File: config.mk
export PLATFORM = asap7
export DESIGN_NAME = shift_left_seq
export DESIGN_NICKNAME = d
export VERILOG_FILES = /design/src/rtl/shift_left_seq.sv
export SDC_FILE = /design/constraint.sdc
export NUM_CORES = 1
export LEC_CHECK = 0
export BUFFER_PORTS_ARGS = -buffer_cell BUFx3_ASAP7_75t_R
export CAP_MARGIN = 40
export CORE_MARGIN = 1
export CORE_UTILIZATION = 49
export CORNER = BC
export DETAILED_ROUTE_END_ITERATION = 12
export GPL_ROUTABILITY_DRIVEN = 0
export GPL_TIMING_DRIVEN = 0
export PLACE_DENSITY = 0.78
export SYNTH_ARGS = -nofsm -noshare
export SYNTH_HDL_FRONTEND = slang
export SYNTH_SLANG_ARGS = --single-unit
File: constraint.sdc
# times in ps, capacitances in fF
create_clock -name clk -period 215 [get_ports clk]
set_input_delay 43 -clock clk [delete_from_list [all_inputs] [get_ports clk]]
set_output_delay 43 -clock clk [all_outputs]
set_load 3 [all_outputs]
File: src/rtl/shift_left_seq.sv
// Lane-wise left shifter: one 5-bit lane per clock, fill lane inserted at lane 0, result over valid/ready.
// Latency in_shift+1 cycles (1 for out-of-range counts, or for every count with SHIFT_LEFT_ONESHOT_EN); in_ready low until the result is taken.
module shift_left_seq #(
    parameter int LANE_W    = 5,
    parameter int LANES     = 10,
    parameter int MAX_SHIFT = 4,
    parameter int SHIFT_W   = 3,
    localparam int DATA_W   = LANE_W * LANES
) (
    input  logic               clk,
    input  logic               rst_n,
    input  logic               in_valid,
    output logic               in_ready,
    input  logic [DATA_W-1:0]  in_data,
    input  logic [SHIFT_W-1:0] in_shift,
    input  logic [LANE_W-1:0]  in_fill,
    output logic               out_valid,
    input  logic               out_ready,
    output logic [DATA_W-1:0]  out_data,
    output logic               out_err
);

    typedef enum logic [1:0] {IDLE, SHIFT, DONE} state_t;

    localparam logic [SHIFT_W-1:0] MAX_SHIFT_C = SHIFT_W'(MAX_SHIFT);
    localparam logic [SHIFT_W-1:0] ONE_C       = SHIFT_W'(1);

    state_t               state_q, state_d;
    logic [DATA_W-1:0]    data_q, data_d;
    logic [LANE_W-1:0]    fill_q, fill_d;
    logic [SHIFT_W-1:0]   count_q, count_d;
    logic                 err_q, err_d;
    logic                 in_ready_q, in_ready_d;
    logic                 out_valid_q, out_valid_d;

`ifdef SHIFT_LEFT_ONESHOT_EN
    logic [DATA_W-1:0]    barrel;

    // Chain of conditional one-lane steps; equals the iterative result for every legal count.
    always_comb begin
        barrel = in_data;
        for (int i = 0; i < MAX_SHIFT; i++) begin
            if (SHIFT_W'(i) < in_shift) begin
                barrel = {barrel[DATA_W-LANE_W-1:0], in_fill};
            end
        end
    end
`endif

    always_comb begin
        state_d     = state_q;
        data_d      = data_q;
        fill_d      = fill_q;
        count_d     = count_q;
        err_d       = err_q;
        in_ready_d  = in_ready_q;
        out_valid_d = out_valid_q;
        case (state_q)
            IDLE: begin
                if (in_valid) begin
                    data_d     = in_data;
                    fill_d     = in_fill;
                    count_d    = in_shift;
                    err_d      = 1'b0;
                    in_ready_d = 1'b0;
                    if (in_shift > MAX_SHIFT_C) begin
                        err_d       = 1'b1;
                        state_d     = DONE;
                        out_valid_d = 1'b1;
                    end else if (in_shift == '0) begin
                        state_d     = DONE;
                        out_valid_d = 1'b1;
                    end else begin
`ifdef SHIFT_LEFT_ONESHOT_EN
                        data_d      = barrel;
                        state_d     = DONE;
                        out_valid_d = 1'b1;
`else
                        state_d     = SHIFT;
`endif
                    end
                end
            end
            SHIFT: begin
                data_d  = {data_q[DATA_W-LANE_W-1:0], fill_q};
                count_d = count_q - ONE_C;
                if (count_q == ONE_C) begin
                    state_d     = DONE;
                    out_valid_d = 1'b1;
                end
            end
            DONE: begin
                if (out_ready) begin
                    state_d     = IDLE;
                    out_valid_d = 1'b0;
                    in_ready_d  = 1'b1;
                end
            end
            default: begin
                state_d     = IDLE;
                out_valid_d = 1'b0;
                in_ready_d  = 1'b1;
            end
        endcase
    end

    always_ff @(posedge clk) begin
        if (!rst_n) begin
            state_q     <= IDLE;
            data_q      <= '0;
            fill_q      <= '0;
            count_q     <= '0;
            err_q       <= 1'b0;
            in_ready_q  <= 1'b1;
            out_valid_q <= 1'b0;
        end else begin
            state_q     <= state_d;
            data_q      <= data_d;
            fill_q      <= fill_d;
            count_q     <= count_d;
            err_q       <= err_d;
            in_ready_q  <= in_ready_d;
            out_valid_q <= out_valid_d;
        end
    end

    assign in_ready  = in_ready_q;
    assign out_valid = out_valid_q;
    assign out_data  = data_q;
    assign out_err   = err_q;

endmodule
File: asap7_excerpts/config.mk
# Some lines of asap7/config.mk
# The design's config.mk overrides what is set with ?=.
export DONT_USE_CELLS          = *x1p*_ASAP7* *xp*_ASAP7*
export DONT_USE_CELLS          += SDF* ICG*
export IO_PLACER_H             ?= M4
export IO_PLACER_V             ?= M5
export PLACE_DENSITY ?= 0.60
export MIN_ROUTING_LAYER       ?= M2
export MIN_CLK_ROUTING_LAYER   ?= M4
export MAX_ROUTING_LAYER       ?= M7
File: asap7_excerpts/tech.lef
# Some lines of asap7/lef/asap7_tech_1x_201209.lef
LAYER M2
  TYPE ROUTING ;
  DIRECTION HORIZONTAL ;
  WIDTH 0.018 ;
  PITCH 0.045 0.036 ;
END M2
LAYER M3
  TYPE ROUTING ;
  DIRECTION VERTICAL ;
  PITCH 0.036 ;
  WIDTH 0.018 ;
END M3
LAYER M4
  TYPE ROUTING ;
  DIRECTION HORIZONTAL ;
  PITCH 0.048 ;
  WIDTH 0.024 ;
END M4
LAYER M5
  TYPE ROUTING ;
  DIRECTION VERTICAL ;
  PITCH 0.048 ;
  WIDTH 0.024 ;
END M5
LAYER M6
  TYPE ROUTING ;
  DIRECTION HORIZONTAL ;
  PITCH 0.064 ;
  WIDTH 0.032 ;
END M6
LAYER M7
  TYPE ROUTING ;
  DIRECTION VERTICAL ;
  PITCH 0.064 ;
  WIDTH 0.032 ;
  TYPE ROUTING ;
  DIRECTION VERTICAL ;
END M7
# Some lines of asap7/lef/asap7sc7p5t_28_R_1x_220121a.lef
SITE asap7sc7p5t
  CLASS CORE ;
  SIZE 0.054 BY 0.270 ;
END asap7sc7p5t
File: asap7_excerpts/setRC.tcl
# Some lines of asap7/setRC.tcl
# kohm/um and fF/um, for estimates until the routed wires are extracted.
set_layer_rc -layer M2 -resistance 4.62311E-02 -capacitance 1.84542E-01
set_layer_rc -layer M3 -resistance 3.63251E-02 -capacitance 1.53955E-01
set_layer_rc -layer M4 -resistance 2.03083E-02 -capacitance 1.89434E-01
set_layer_rc -layer M5 -resistance 1.93005E-02 -capacitance 1.71593E-01
set_layer_rc -layer M6 -resistance 1.18619E-02 -capacitance 1.76146E-01
set_layer_rc -layer M7 -resistance 1.25311E-02 -capacitance 1.47030E-01
set_wire_rc -signal -resistance 3.23151E-02 -capacitance 1.73323E-01
set_wire_rc -clock -resistance 5.13971E-02 -capacitance 1.44549E-01
File: asap7_excerpts/cells.lib
/* Excerpt of the cell library that the flow read, with its values unchanged. Cells: for some kinds
   of gate, the type with the most instances after synthesis (run 1). It also covers part of the
   worst setup path after layout (run 1). Delay tables are given for some arcs of that path, cut to
   the rows and columns near its slews and loads. The other tables are samples, cut to their first
   index points. All files have the units and conditions of the first. Other cells, attributes and
   tables are omitted. */
/* asap7/lib/NLDM/asap7sc7p5t_AO_RVT_FF_nldm_211120.lib.gz */
library (asap7sc7p5t_AO_RVT_FF_nldm_211120) {
  delay_model : table_lookup;
  capacitive_load_unit (1,ff);
  leakage_power_unit : "1pW";
  time_unit : "1ps";
  voltage_unit : "1V";
  nom_temperature : 0;
  nom_voltage : 0.77;
  operating_conditions (PVT_0P77V_0C) {
    process : 1;
    temperature : 0;
    voltage : 0.77;
  }
  cell (AO21x1_ASAP7_75t_R) {
    area : 0.08748;
    leakage_power () {
      value : 82.0151;
    }
    pin (Y) {
      direction : output;
      function : "(A1 * A2) + (B)";
    }
    pin (A1) {
      direction : input;
      capacitance : 0.620008;
    }
    pin (A2) {
      direction : input;
      capacitance : 0.634173;
    }
    pin (B) {
      direction : input;
      capacitance : 0.634463;
    }
  }
}
/* asap7/lib/NLDM/asap7sc7p5t_INVBUF_RVT_FF_nldm_220122.lib.gz */
library (asap7sc7p5t_INVBUF_RVT_FF_nldm_211120) {
  lu_table_template (delay_template_7x7_x1) {
    variable_1 : input_net_transition;
    variable_2 : total_output_net_capacitance;
  }
  cell (BUFx2_ASAP7_75t_R) {
    area : 0.0729;
    pin (Y) {
      direction : output;
      function : "A";
      timing () {
        related_pin : "A";
        timing_sense : positive_unate;
        timing_type : combinational;
        cell_rise (delay_template_7x7_x1) {
          index_1 ("5, 10, 20");
          index_2 ("5.76, 11.52, 23.04");
          values ( \
            "19.2469, 27.0069, 42.2618", \
            "20.7855, 28.5441, 43.7948", \
            "23.4934, 31.2509, 46.5124" \
          );
        }
      }
    }
    pin (A) {
      direction : input;
      capacitance : 0.577042;
    }
  }
  cell (BUFx4f_ASAP7_75t_R) {
    area : 0.11664;
    pin (Y) {
      direction : output;
      function : "A";
      timing () {
        related_pin : "A";
        timing_sense : positive_unate;
        timing_type : combinational;
        cell_rise (delay_template_7x7_x1) {
          index_1 ("10, 20, 40");
          index_2 ("2.88, 5.76, 11.52");
          values ( \
            "13.8758, 16.171, 20.2855", \
            "16.5135, 18.815, 22.9114", \
            "20.0382, 22.4149, 26.6022" \
          );
        }
      }
    }
    pin (A) {
      direction : input;
      capacitance : 1.08995;
    }
  }
  cell (INVx1_ASAP7_75t_R) {
    area : 0.04374;
    leakage_power () {
      value : 32.6162;
    }
    pin (Y) {
      direction : output;
      function : "!A";
    }
    pin (A) {
      direction : input;
      capacitance : 0.683716;
    }
  }
  cell (INVx4_ASAP7_75t_R) {
    area : 0.08748;
    pin (Y) {
      direction : output;
      function : "!A";
      timing () {
        related_pin : "A";
        timing_sense : negative_unate;
        timing_type : combinational;
        cell_fall (delay_template_7x7_x1) {
          index_1 ("10, 20");
          index_2 ("2.88, 5.76, 11.52");
          values ( \
            "5.67323, 7.83062, 11.2904", \
            "7.1301, 9.94438, 14.2799" \
          );
        }
      }
    }
    pin (A) {
      direction : input;
      capacitance : 2.5933;
    }
  }
}
/* asap7/lib/NLDM/asap7sc7p5t_OA_RVT_FF_nldm_211120.lib.gz */
library (asap7sc7p5t_OA_RVT_FF_nldm_211120) {
  lu_table_template (delay_template_7x7_x1) {
    variable_1 : input_net_transition;
    variable_2 : total_output_net_capacitance;
  }
  cell (OA211x2_ASAP7_75t_R) {
    area : 0.11664;
    leakage_power () {
      value : 109.87;
    }
    pin (Y) {
      direction : output;
      function : "(A1 * B * C) + (A2 * B * C)";
      timing () {
        related_pin : "A1";
        timing_sense : positive_unate;
        timing_type : combinational;
        cell_rise (delay_template_7x7_x1) {
          index_1 ("10, 20, 40, 80");
          index_2 ("1.44, 2.88");
          values ( \
            "20.7787, 23.5675", \
            "23.5121, 26.3686", \
            "28.0014, 30.8976", \
            "33.9644, 36.8678" \
          );
        }
      }
    }
    pin (A1) {
      direction : input;
      capacitance : 0.541166;
    }
    pin (A2) {
      direction : input;
      capacitance : 0.570419;
    }
    pin (B) {
      direction : input;
      capacitance : 0.437017;
    }
    pin (C) {
      direction : input;
      capacitance : 0.447261;
    }
  }
  cell (OAI21x1_ASAP7_75t_R) {
    area : 0.11664;
    pin (Y) {
      direction : output;
      function : "(!A1 * !A2) + (!B)";
      timing () {
        related_pin : "A1";
        timing_sense : negative_unate;
        timing_type : combinational;
        cell_rise (delay_template_7x7_x1) {
          index_1 ("20, 40");
          index_2 ("1.44, 2.88, 5.76");
          values ( \
            "13.9745, 17.9575, 25.3339", \
            "18.0923, 23.2044, 31.831" \
          );
        }
      }
    }
    pin (A1) {
      direction : input;
      capacitance : 1.23921;
    }
    pin (A2) {
      direction : input;
      capacitance : 1.07892;
    }
    pin (B) {
      direction : input;
      capacitance : 1.37889;
    }
  }
}
/* asap7/lib/NLDM/asap7sc7p5t_SIMPLE_RVT_FF_nldm_211120.lib.gz */
library (asap7sc7p5t_SIMPLE_RVT_FF_nldm_250407) {
  cell (NAND2x1_ASAP7_75t_R) {
    area : 0.08748;
    cell_leakage_power : 73.0228;
    leakage_power () {
      value : 73.0228;
    }
    pin (Y) {
      direction : output;
      function : "(!A) + (!B)";
    }
    pin (A) {
      direction : input;
      capacitance : 1.07898;
    }
    pin (B) {
      direction : input;
      capacitance : 1.08055;
    }
  }
}
/* asap7/lib/NLDM/asap7sc7p5t_SEQ_RVT_FF_nldm_220123.lib */
library (asap7sc7p5t_SEQ_RVT_FF_nldm_220123) {
  lu_table_template (delay_template_7x7) {
    variable_1 : input_net_transition;
    variable_2 : total_output_net_capacitance;
  }
  power_lut_template (passive_power_template_7x1) {
    variable_1 : input_transition_time;
  }
  cell (DFFHQNx1_ASAP7_75t_R) {
    area : 0.2916;
    leakage_power () {
      value : 150.698;
    }
    pin (QN) {
      direction : output;
      function : "IQN";
      timing () {
        related_pin : "CLK";
        timing_sense : non_unate;
        timing_type : rising_edge;
        cell_rise (delay_template_7x7) {
          index_1 ("20, 40, 80");
          index_2 ("0.72, 1.44");
          values ( \
            "37.8917, 41.225", \
            "41.5975, 44.9369", \
            "46.4214, 49.7606" \
          );
        }
      }
    }
    pin (CLK) {
      direction : input;
      capacitance : 0.52201;
      internal_power () {
        when : "(!D * !QN)";
        fall_power (passive_power_template_7x1) {
          index_1 ("5, 10");
          values ( \
            "0.729938, 0.724046" \
          );
        }
      }
    }
    pin (D) {
      direction : input;
      capacitance : 0.62135;
    }
    ff (IQN,IQNN) {
      clocked_on : "CLK";
      next_state : "!D";
    }
  }
}
### Use of the excerpt's cells after synthesis (run 1)

Cells by type
* INVx1: count 65, area of all instances 2.843 um^2
* DFFHQNx1: count 63, area of all instances 18.371 um^2
* OA211x2: count 58, area of all instances 6.765 um^2
* NAND2x1: count 55, area of all instances 4.811 um^2
* AO21x1: count 54, area of all instances 4.724 um^2
* BUFx2: count 29, area of all instances 2.114 um^2
* OAI21x1: count 4, area of all instances 0.467 um^2
* BUFx4f: count 2, area of all instances 0.233 um^2
* INVx4: count 1, area of all instances 0.087 um^2
* types not in the excerpt (14): count 79, area of all instances 7.392 um^2
* total: count 410, area of all instances 47.808 um^2

### Cell delays on the worst setup path of the routed design (run 1)

With extracted wires. A load is pins plus wire; the timer also models wire resistance, so a delay can differ from the table's value at that load.

* kind: register to register
* launch clock arrival: 44.2 ps

Arcs
* DFFHQNx1: arc CLK->QN, edges rise->rise, input wire delay 0.0 ps, input transition 23.7 ps, fanout 1, load 1.13 fF, arc delay 40.4 ps
* BUFx4f: arc A->Y, edges rise->rise, input wire delay 0.1 ps, input transition 15.1 ps, fanout 9, load 9.39 fF, arc delay 19.4 ps
* INVx4: arc A->Y, edges rise->fall, input wire delay 0.7 ps, input transition 18.6 ps, fanout 10, load 9.73 fF, arc delay 11.3 ps
* OAI21x1: arc A1->Y, edges fall->rise, input wire delay 2.5 ps, input transition 20.0 ps, fanout 4, load 3.19 fF, arc delay 18.6 ps
* BUFx4f: arc A->Y, edges rise->rise, input wire delay 0.2 ps, input transition 26.0 ps, fanout 10, load 10.08 fF, arc delay 22.6 ps
* BUFx2: arc A->Y, edges rise->rise, input wire delay 0.6 ps, input transition 19.4 ps, fanout 10, load 6.90 fF, arc delay 23.9 ps
* OA211x2: arc A1->Y, edges rise->rise, input wire delay 1.3 ps, input transition 25.4 ps, fanout 1, load 0.67 fF, arc delay 23.2 ps

* arrival: 209.3 ps
* data required time: 251.8 ps
* slack: 42.5 ps

==> results of run 1 <==
cell usage in the layout (no fill, tap or decap), types with 2 or more instances in the layout:
cell and count:
AND2x2 2, AND3x1 52, AO21x1 54, AO32x1 2
BUFx12 2, BUFx2 38, BUFx24 3, BUFx3 116
BUFx4f 4, BUFx6f 2, DFFHQNx1 63, INVx1 65
NAND2x1 55, NOR2x1 2, OA211x2 58, OA21x2 3
OAI21x1 4, OR3x1 7, OR4x1 2
how the worst max path moves through the flow:
stage                   endpoint  cells after the start  slack [ps]
CTS                 out_data[24]                      6          44
detailed placement  out_data[22]                      6          42
global route        out_data[37]                      6          36
global placement    out_data[22]                      6          43
floorplan           out_data[30]                      7          57
finish              out_data[24]                      6          42
registers in the layout (all words and copies together), names as in the netlist:
signal     flops
out_data      50
fill_q         5
count_q        3
state_q        2
in_ready       1
out_err        1
out_valid      1
worst register-to-register path, delay by kind of cell (launching register included):
family | cells | stage delay, ps
compound gates | 2 | 46
buf+inv | 4 | 79
flops | 1 | 40
cell families after synthesis:
| logic type | share of synthesized area [%] |
|---|---|
| and+or+nand+nor | 23.1 |
| AOI/OAI and AO/OA | 26.1 |
| buffers and inverters | 12.0 |
| DFF | 38.4 |
| xor gates and xnor gates | 0.335 |
cell type report:
cell class	instances	area, µm²	share of cell area, %
Clock buffer	16	2.67	4.27
Sequential cell	63	18.4	29.4
Tap cell	72	2.10	3.36
Buffer	35	2.81	4.50
Inverter	66	2.93	4.69
Multi-Input combinational cell	246	23.7	37.9
Timing Repair Buffer	114	9.97	15.9
through the flow:
step	area, µm²	util, %	setup WS (ps)
after global routing	62.5	65.5	35.9
after detailed placement	59.9	62.7	42.4
final	62.5	65.5	42.5
after floorplan	47.8	-	56.6
after global placement	59.9	62.7	42.6
after CTS	62.5	65.5	43.6
power by group:
| group | switching [mW] | internal [mW] |
|---|---|---|
| Clock | 0.170 | 0.325 |
| Sequential | 0.0527 | 0.567 |
| Combinational | 0.348 | 0.326 |
layer usage:
layer	part of all wire (%)	wire length [µm]
M6	0	0
M4	13	138
M3	46	494
M2	36	387
M7	0	0
M5	4.6	49
==> flow_metrics.py, run 1 <==
metrics = {
    "critical_path": {
        "worst_path_max_delay_cell": "DFFHQNx1",
        "cp-start-kind": "flop",
        "slowest_delay_ps": 40,
        "end_kind": "flop",
        "cp.arrival_ps": 209,
        "rr_startpoint": "state_q[0]",
        "reg2reg_to": "out_data[24]",
        "reg2reg_depth": 6,
        "crit_type": "flop to flop",
        "reg2reg_slack_ps": 42,
        "cp.required_ps": 252,
        "path_max_fanout": 10,
        "crit_chain": "BUFx4f -> INVx4 -> OAI21x1 -> BUFx4f -> BUFx2 -> OA211x2",
        "crit_family": "buffers and inverters",
        "crit_path_start": "state_q[0]",
        "crit_buf_inv": 4,
        "crit_top_cell": "BUFx4f",
    },
    "global_route": {
        "first_global_vias": 3898,
        "grt-ovfl-total": 0,
        "grt_util_m3_pct": 18.1,
        "use_m4_pct": 4.48,
        "grt.busiest_layer": "M2",
        "grt_max_degree": 12,
        "grtUsageTotal_pct": 9.47,
        "grtUsagem2_pct": 20.5,
        "grt_pass1_wl_um": 1710,
    },
    "clock_tree": {
        "clock_latency_ps": 45,
        "ctsResizeCount": 0,
        "hold_buffers": 0,
        "cts_root_buf": "BUFx2",
        "cts_sinks": 63,
        "cts-root-to-sink-buffers": 2,
        "cts_made_buffers": 9,
        "clk_pin_slew_ps": 25,
        "cts.htree.levels": 3,
        "tritoncts": "built",
        "postCtsSetupBuffers": 0,
    },
    "detailed_routing": {
        "drtPass1Iterations": 4,
        "viasPerCell": 6.47,
        "drt_iter0_markers": 103,
        "ant_nets": 0,
        "wirelength_um": 1070,
        "post_drt_wl_per_cell_um": 1.75,
        "drc": 0,
        "vias": 3962,
    },
    "power_and_ir_drop": {
        "power_mw": 1.79,
        "peakVddDrop_uv": 9700,
        "leakagePower_nw": 39.3,
        "powerDensity_mw_per_mm2": 28600,
    },
    "floorplanning": {
        "die_width_um": 11.9,
        "dieArea_um2": 141,
        "fp.dieH_um": 11.9,
        "num_rows": 36,
        "io_pins": 115,
        "start_util_pct": 50.0,
        "core_um2": 95.5,
    },
    "cells_and_area": {
        "fillers": 541,
        "stdcell_count": 612,
        "area_growth_pct": 30.8,
        "nNetsFinal": 597,
        "drive_above_1_share_pct": 42.8,
        "diodes": 0,
    },
    "placed_design": {
        "dp_hpwl_um": 812,
        "dp_cells": 596,
        "io_buffer_count": 114,
    },
    "yosys": {
        "ys_types": 23,
        "syn_area_um2": 47.8,
        "synthArstFlopShare_pct": 0,
        "synth_common_cells": "INVx1 (65), DFFHQNx1 (63), OA211x2 (58), NAND2x1 (55), AO21x1 (54)",
        "synthTopCellsByArea": "DFFHQNx1 (38%), OA211x2 (14%), NAND2x1 (10%)",
        "syn_inst": 410,
        "yosys_warnings": 1,
        "synth_top_cell_area_share_pct": 38.4,
        "yosys_most_used_dff": "DFFHQNx1",
        "avgSynthCellArea_um2": 0.117,
        "syn_nets": 472,
        "synth_top_area_cell": "DFFHQNx1",
        "synth-seq-area-share_pct": 38.4,
        "synth.most_common_cell": "INVx1",
        "ys_seq_elements": 63,
    },
    "timing": {
        "whs_ps": 23.7,
        "slew_headroom_pct": 85.6,
        "tns_ps": 0,
        "hold_viol_final": 0,
        "min_period_ps": 173,
        "final.setup_skew_ps": 3.65,
        "finalSetupViolations": 0,
        "drv_slew": 0,
        "tightest_slew_ps": 46.1,
        "timing.fmax_ghz": 5.80,
        "rsz0062_at_grt": "false",
        "fin_crit_sh_pct": 80.3,
    },
    "min_path": {
        "worstHoldPathCells": 3,
        "hold_path_class": "input port to flop",
        "hold_end": "in_ready",
        "hp-start": "rst_n",
    },
    "outcome": {
        "status": "finished clean",
    },
    "flow_run": {
        "drv_cap": 0,
    },
}
(Power assumes the default switching activity.)
==> inputs of run 2 (changes only) <==
--- a/config.mk
+++ b/config.mk
@@ -8,12 +8,12 @@
 export BUFFER_PORTS_ARGS = -buffer_cell BUFx3_ASAP7_75t_R
 export CAP_MARGIN = 40
 export CORE_MARGIN = 1
-export CORE_UTILIZATION = 49
+export CORE_UTILIZATION = 48
 export CORNER = BC
 export DETAILED_ROUTE_END_ITERATION = 12
 export GPL_ROUTABILITY_DRIVEN = 0
 export GPL_TIMING_DRIVEN = 0
-export PLACE_DENSITY = 0.78
+export PLACE_DENSITY = 0.8
 export SYNTH_ARGS = -nofsm -noshare
 export SYNTH_HDL_FRONTEND = slang
 export SYNTH_SLANG_ARGS = --single-unit
==> constraint.sdc (replaced) <==
# times in ps, capacitances in fF
create_clock -name clk -period 150 [get_ports clk]
set_input_delay 30 -clock clk [delete_from_list [all_inputs] [get_ports clk]]
set_output_delay 30 -clock clk [all_outputs]
set_load 3 [all_outputs]
==> flow_metrics.py, run 2 (synthesis results as in run 1) <==
metrics = {
    "cells_and_area": {
        "multi_input_area_um2": 24.2,
        "drive_above_1_share_pct": 47.4,
        "fillers": 537,
        "final_common_cell": "BUFx3",
        "largest_reg_flops": 50,
        "final_cell_mix": "BUFx3 (152), INVx1 (65), DFFHQNx1 (63)",
        "diodes": 0,
        "nNetsFinal": 634,
        "stdcell_count": 646,
        "stdcell_area_um2": 66.5,
        "seqCellArea_um2": 18.4,
        "area_growth_pct": 39.2,
    },
    "timing": {
        "tns_ps": -184,
        "fin_ws_ps": -5.59,
        "hold_viol_final": 0,
        "drv_slew": 0,
        "rsz0062_at_grt": "true",
        "finalSetupViolations": 53,
        "timing.fmax_ghz": 6.43,
        "slew_headroom_pct": 87.2,
        "fin_crit_sh_pct": 104,
        "tightest_slew_ps": 40.8,
        "final.setup_skew_ps": 3.42,
        "min_period_ps": 156,
    },
    "placed_design": {
        "io_buffer_count": 114,
        "pre_cts_ws_ps": -13.1,
        "dp_cells": 596,
        "placed_cell_area_um2": 60.3,
        "dp_hpwl_um": 825,
    },
    "critical_path": {
        "reg2reg_depth": 7,
        "cp.required_ps": 192,
        "cp.arrival_ps": 198,
        "crit_chain": "BUFx6f -> INVx6 -> OAI21x1 -> BUFx6f -> BUFx12f -> NAND2x1 -> OA211x2",
        "cp-start-kind": "flop",
        "rr_startpoint": "state_q[0]",
        "crit_top_cell": "BUFx6f",
        "path_max_fanout": 8,
        "worst_path_max_delay_cell": "DFFHQNx1",
        "end_kind": "flop",
        "slowest_delay_ps": 41,
        "reg2reg_slack_ps": -6,
        "reg2reg_to": "out_data[38]",
        "crit_type": "flop to flop",
    },
    "global_route": {
        "grt-ovfl-total": 0,
        "grt_pass1_wl_um": 1800,
        "first_global_vias": 3978,
        "grtUsageTotal_pct": 9.38,
        "grt_max_degree": 11,
    },
    "clock_tree": {
        "cts-root-to-sink-buffers": 2,
        "clock_latency_ps": 44,
        "clk_pin_slew_ps": 22,
        "cts.htree.levels": 3,
        "tritoncts": "built",
        "cts_sinks": 63,
        "cts_root_buf": "BUFx2",
        "cts_made_buffers": 9,
    },
    "detailed_routing": {
        "drt_iter0_markers": 107,
        "viasPerCell": 6.57,
        "drc": 0,
        "vias": 4242,
        "drtPass1Iterations": 3,
        "wirelength_um": 1140,
        "ant_nets": 0,
        "post_drt_wl_per_cell_um": 1.76,
    },
    "floorplanning": {
        "num_rows": 36,
        "die_width_um": 12.0,
        "dieArea_um2": 143,
        "core_um2": 96.6,
        "fp.dieH_um": 12.0,
        "io_pins": 115,
        "start_util_pct": 49.5,
    },
    "min_path": {
        "worstHoldPathCells": 4,
        "hp-start": "in_shift[2]",
        "hold_end": "out_err",
        "hold_path_class": "input port to flop",
    },
    "power_and_ir_drop": {
        "leakagePower_nw": 44.2,
        "peakVddDrop_uv": 11600,
        "powerDensity_mw_per_mm2": 36700,
        "power_mw": 2.44,
    },
    "flow_run": {
        "drv_cap": 0,
    },
    "outcome": {
        "violations": "negative setup slack",
        "status": "finished, violations left",
    },
}
## run 2: what timing repair did
action | in CTS | in global routing
gates cloned | 3 | 0
hold buffers | 0 | 0
endpoints found under the setup margin | 57 | 92
pin swaps | 1 | 4
setup buffers | 5 | 29
endpoints found under the hold margin | 0 | 0
resized for setup | 32 | 11
## run 2: power breakdown
group / leakage, nW / internal (mW) / switching (mW) / total [mW]
registers: 10.1 / 0.813 / 0.0718 / 0.885
logic: 33.2 / 0.618 / 0.551 / 1.17
clock network: 0.881 / 0.172 / 0.213 / 0.385
total: 44.2 / 1.60 / 0.836 / 2.44
## run 2: cell type report
cell class,instances,share of cell area [%]
repair buffers,151,20.2
flip-flops and latches,63,27.6
inverters,66,4.45
well taps,72,3.16
multi-input cells,246,36.4
plain buffers,35,6.33
clock buffers,13,1.86
## run 2: worst max-delay path, delay by kind of cell (launching register included)
family          cells  cell delay, ps
buf+inv             4              60
compound gates      2              44
flops               1              41
simple gates        1               5
## run 2: worst max path at each step
stage | start | cells after the start | slack, ps | to
after floorplan | state_q[0] | 7 | -2 | out_data[30]
after detailed placement | state_q[0] | 7 | -13 | out_data[48]
final | state_q[0] | 7 | -6 | out_data[38]
after global routing | state_q[0] | 7 | -12 | out_data[42]
after CTS | state_q[0] | 6 | -4 | out_data[25]
after global placement | state_q[0] | 6 | -13 | out_data[40]
## run 2: metal layers
metal	track usage (%)	wire length (µm)	vias to the layer above
M6	0	0	0
M4	3.80	140	58
M7	0	0	-
M2	21.3	424	2201
M3	17.9	528	280
M5	3.03	46	0
M1	-	-	1703
## run 2: per-stage QoR
step                      util [%]  hold WS [ps]
after floorplan                  -          40.8
after global routing          68.9          8.34
final                         68.9          11.9
after detailed placement      62.5          42.5
after CTS                     65.7          10.6
after global placement        62.5          41.7
==> inputs of run 3 (changes only) <==
--- a/config.mk
+++ b/config.mk
@@ -5,15 +5,17 @@
 export SDC_FILE = /design/constraint.sdc
 export NUM_CORES = 1
 export LEC_CHECK = 0
+export ABC_AREA = 1
 export BUFFER_PORTS_ARGS = -buffer_cell BUFx3_ASAP7_75t_R
 export CAP_MARGIN = 40
 export CORE_MARGIN = 1
 export CORE_UTILIZATION = 48
 export CORNER = BC
+export CTS_CLUSTER_DIAMETER = 15
 export DETAILED_ROUTE_END_ITERATION = 12
 export GPL_ROUTABILITY_DRIVEN = 0
 export GPL_TIMING_DRIVEN = 0
-export PLACE_DENSITY = 0.8
+export PLACE_DENSITY = 0.79
 export SYNTH_ARGS = -nofsm -noshare
 export SYNTH_HDL_FRONTEND = slang
 export SYNTH_SLANG_ARGS = --single-unit
==> flow_metrics.py, run 3 <==
metrics = {
    "power_and_ir_drop": {
        "leakagePower_nw": 44.2,
        "pwr-share-seq_pct": 27.7,
        "powerDensity_mw_per_mm2": 62500,
        "power_switching_mw": 1.70,
        "swShare_pct": 38.5,
        "comb_power_share_pct": 61.3,
        "clockPowerShare_pct": 11.0,
        "power_mw": 4.41,
        "peakVddDrop_uv": 19200,
        "p_int_mw": 2.71,
    },
    "detailed_routing": {
        "drt_iter0_markers": 59,
        "drtPass1Iterations": 3,
        "ant_nets": 0,
        "wirelength_um": 1130,
        "routedLengthm2_um": 430,
        "vias": 4086,
        "viasPerCell": 6.00,
        "post_drt_wl_per_cell_um": 1.66,
        "wl_m4_um": 107,
        "wl_m3_um": 535,
        "drc": 0,
    },
    "critical_path": {
        "end_kind": "flop",
        "slowest_delay_ps": 41,
        "path_max_fanout": 10,
        "crit_family": "buffers and inverters",
        "crit_type": "flop to flop",
        "cp-start-kind": "flop",
        "crit_buf_inv": 4,
        "cp.required_ps": 188,
        "cp.arrival_ps": 196,
        "crit_chain": "BUFx6f -> INVx4 -> AO21x1 -> BUFx6f -> BUFx6f -> AOI21x1 -> OA21x2",
        "crit_top_cell": "BUFx6f",
        "worst_path_max_delay_cell": "DFFHQNx1",
    },
    "clock_tree": {
        "clk_pin_slew_ps": 24,
        "clock_latency_ps": 45,
        "cts_made_buffers": 9,
        "cts_root_buf": "BUFx2",
        "cts.htree.levels": 3,
        "cts_sinks": 63,
        "tritoncts": "built",
        "cts-root-to-sink-buffers": 2,
    },
    "timing": {
        "tightest_slew_ps": 50.6,
        "tns_ps": -318,
        "fin_crit_sh_pct": 105,
        "hold_viol_final": 0,
        "finalSetupViolations": 53,
        "timing.fmax_ghz": 6.32,
        "fin_ws_ps": -8.15,
        "slew_headroom_pct": 84.2,
        "drv_slew": 0,
        "min_period_ps": 158,
        "rsz0062_at_grt": "true",
        "final.setup_skew_ps": 3.74,
    },
    "yosys": {
        "synth_top_area_cell": "DFFHQNx1",
        "synthArstFlopShare_pct": 0,
        "yosys_warnings": 1,
        "synth-seq-area-share_pct": 36.8,
        "syn_nets": 474,
        "avgSynthCellArea_um2": 0.121,
        "ys_seq_elements": 63,
        "syn_inst": 412,
        "yosys_most_used_dff": "DFFHQNx1",
        "synthTopCellsByArea": "DFFHQNx1 (37%), AOI21x1 (15%), OA21x2 (11%)",
        "synth_top_cell_area_share_pct": 36.8,
        "ys_types": 19,
        "synth_common_cells": "AOI21x1 (63), DFFHQNx1 (63), INVx1 (62), NOR2x1 (57)",
        "syn_area_um2": 50.0,
    },
    "outcome": {
        "status": "finished, violations left",
        "violations": "negative setup slack",
    },
    "global_route": {
        "grtUsageTotal_pct": 9.18,
        "grt_pass1_wl_um": 1780,
        "grt_max_degree": 11,
        "first_global_vias": 3948,
        "grt-ovfl-total": 0,
    },
    "min_path": {
        "hold_path_class": "input port to flop",
    },
    "cells_and_area": {
        "drive_above_1_share_pct": 48.3,
        "diodes": 0,
        "area_growth_pct": 41.3,
        "final_cell_mix": "BUFx3 (170), AOI21x1 (63), DFFHQNx1 (63)",
        "stdcell_area_um2": 70.6,
        "largest_reg_flops": 50,
        "stdcell_count": 681,
        "nNetsFinal": 664,
        "final_common_cell": "BUFx3",
    },
    "placed_design": {
        "placed_cell_area_um2": 62.5,
        "dp_cells": 600,
        "dp_hpwl_um": 812,
        "io_buffer_count": 114,
        "pre_cts_ws_ps": -11.9,
    },
    "floorplanning": {
        "start_util_pct": 49.3,
        "die_width_um": 12.2,
        "dieArea_um2": 149,
        "num_rows": 37,
        "fp.dieH_um": 12.2,
        "io_pins": 115,
        "core_um2": 101,
    },
    "flow_run": {
        "drv_cap": 0,
    },
}
-- run 3: cell count changes after synthesis, moves of 49 or more --
cell | previous run | this run
OA211x2 | 58 | 0
NOR2x1 | 2 | 57
OA21x2 | 3 | 56
AND3x1 | 52 | 2
NAND2x1 | 55 | 6
AOI21x1 | 0 | 63
-- run 3: per-layer routing --
layer  global-route usage, %  share of wire, %  up-vias
M1                         -                 -     1705
M2                      20.1                38     2094
M3                      17.7                47      225
M4                      3.50               9.5       62
M5                      3.87               4.9        0
M6                         0                 0        0
M7                         0                 0        -
-- run 3: worst register-to-register path: stages (launching register included) --
cell	delay, ps
DFFHQNx1	41
BUFx6f	17
INVx4	6
AO21x1	18
BUFx6f	18
BUFx6f	21
AOI21x1	12
OA21x2	17
-- run 3: area by class of cell --
cell class / count / area [µm²]
Tap cell: 74 / 2.16
Clock inverter: 1 / 0.0729
Multi-Input combinational cell: 252 / 25.3
Timing Repair Buffer: 179 / 15.7
Fill cell: 543 / 30.8
Sequential cell: 63 / 18.4
Buffer: 33 / 4.43
Clock buffer: 15 / 1.62
Inverter: 64 / 2.89
-- run 3: through the flow --
stage,utilization [%],hold slack (ps)
floorplan,-,28.8
global placement,61.6,36.2
detailed placement,61.6,36.8
CTS,68.0,2.70
global route,69.6,0.921
finish,69.6,4.20
-- run 3: path summary, 6_finish.rpt --
check	slack, ps	depth (start not counted)	end	from
hold / removal	4	4	fill_q[4]	rst_n
hold reg to reg	37	1	out_valid	out_valid
setup / recovery	-8	7	out_data[24]	state_q[1]
setup reg to reg	-8	7	out_data[24]	state_q[1]
-- run 3: repair_timing --
item,CTS,global route
resized for setup,16,2
endpoints found under the setup margin,89,74
setup buffers,39,18
pin swaps,7,5
hold endpoints to repair,5,0
cloned,2,0
hold buffers,6,0
-- run 3: cells by family (layout without fill, tap and decap cells) --
kind of cell           after synthesis  after routing  share of synthesized area, %
AO/OA/AOI/OAI                      180            180                          37.1
buffers and inverters               97            292                          12.9
AND/OR/NAND/NOR                     71             71                          12.8
flip-flops                          63             63                          36.8
XOR/XNOR                             1              1                         0.321
-- run 3: power by group through the flow --
stage	clock, mW	combinational [mW]	sequential, mW
after global routing	0.507	2.80	1.24
final	0.485	2.71	1.22
after floorplan	0	1.70	1.33
after detailed placement	0	2.18	1.36
after CTS	0.485	2.58	1.25
after global placement	0	2.17	1.35
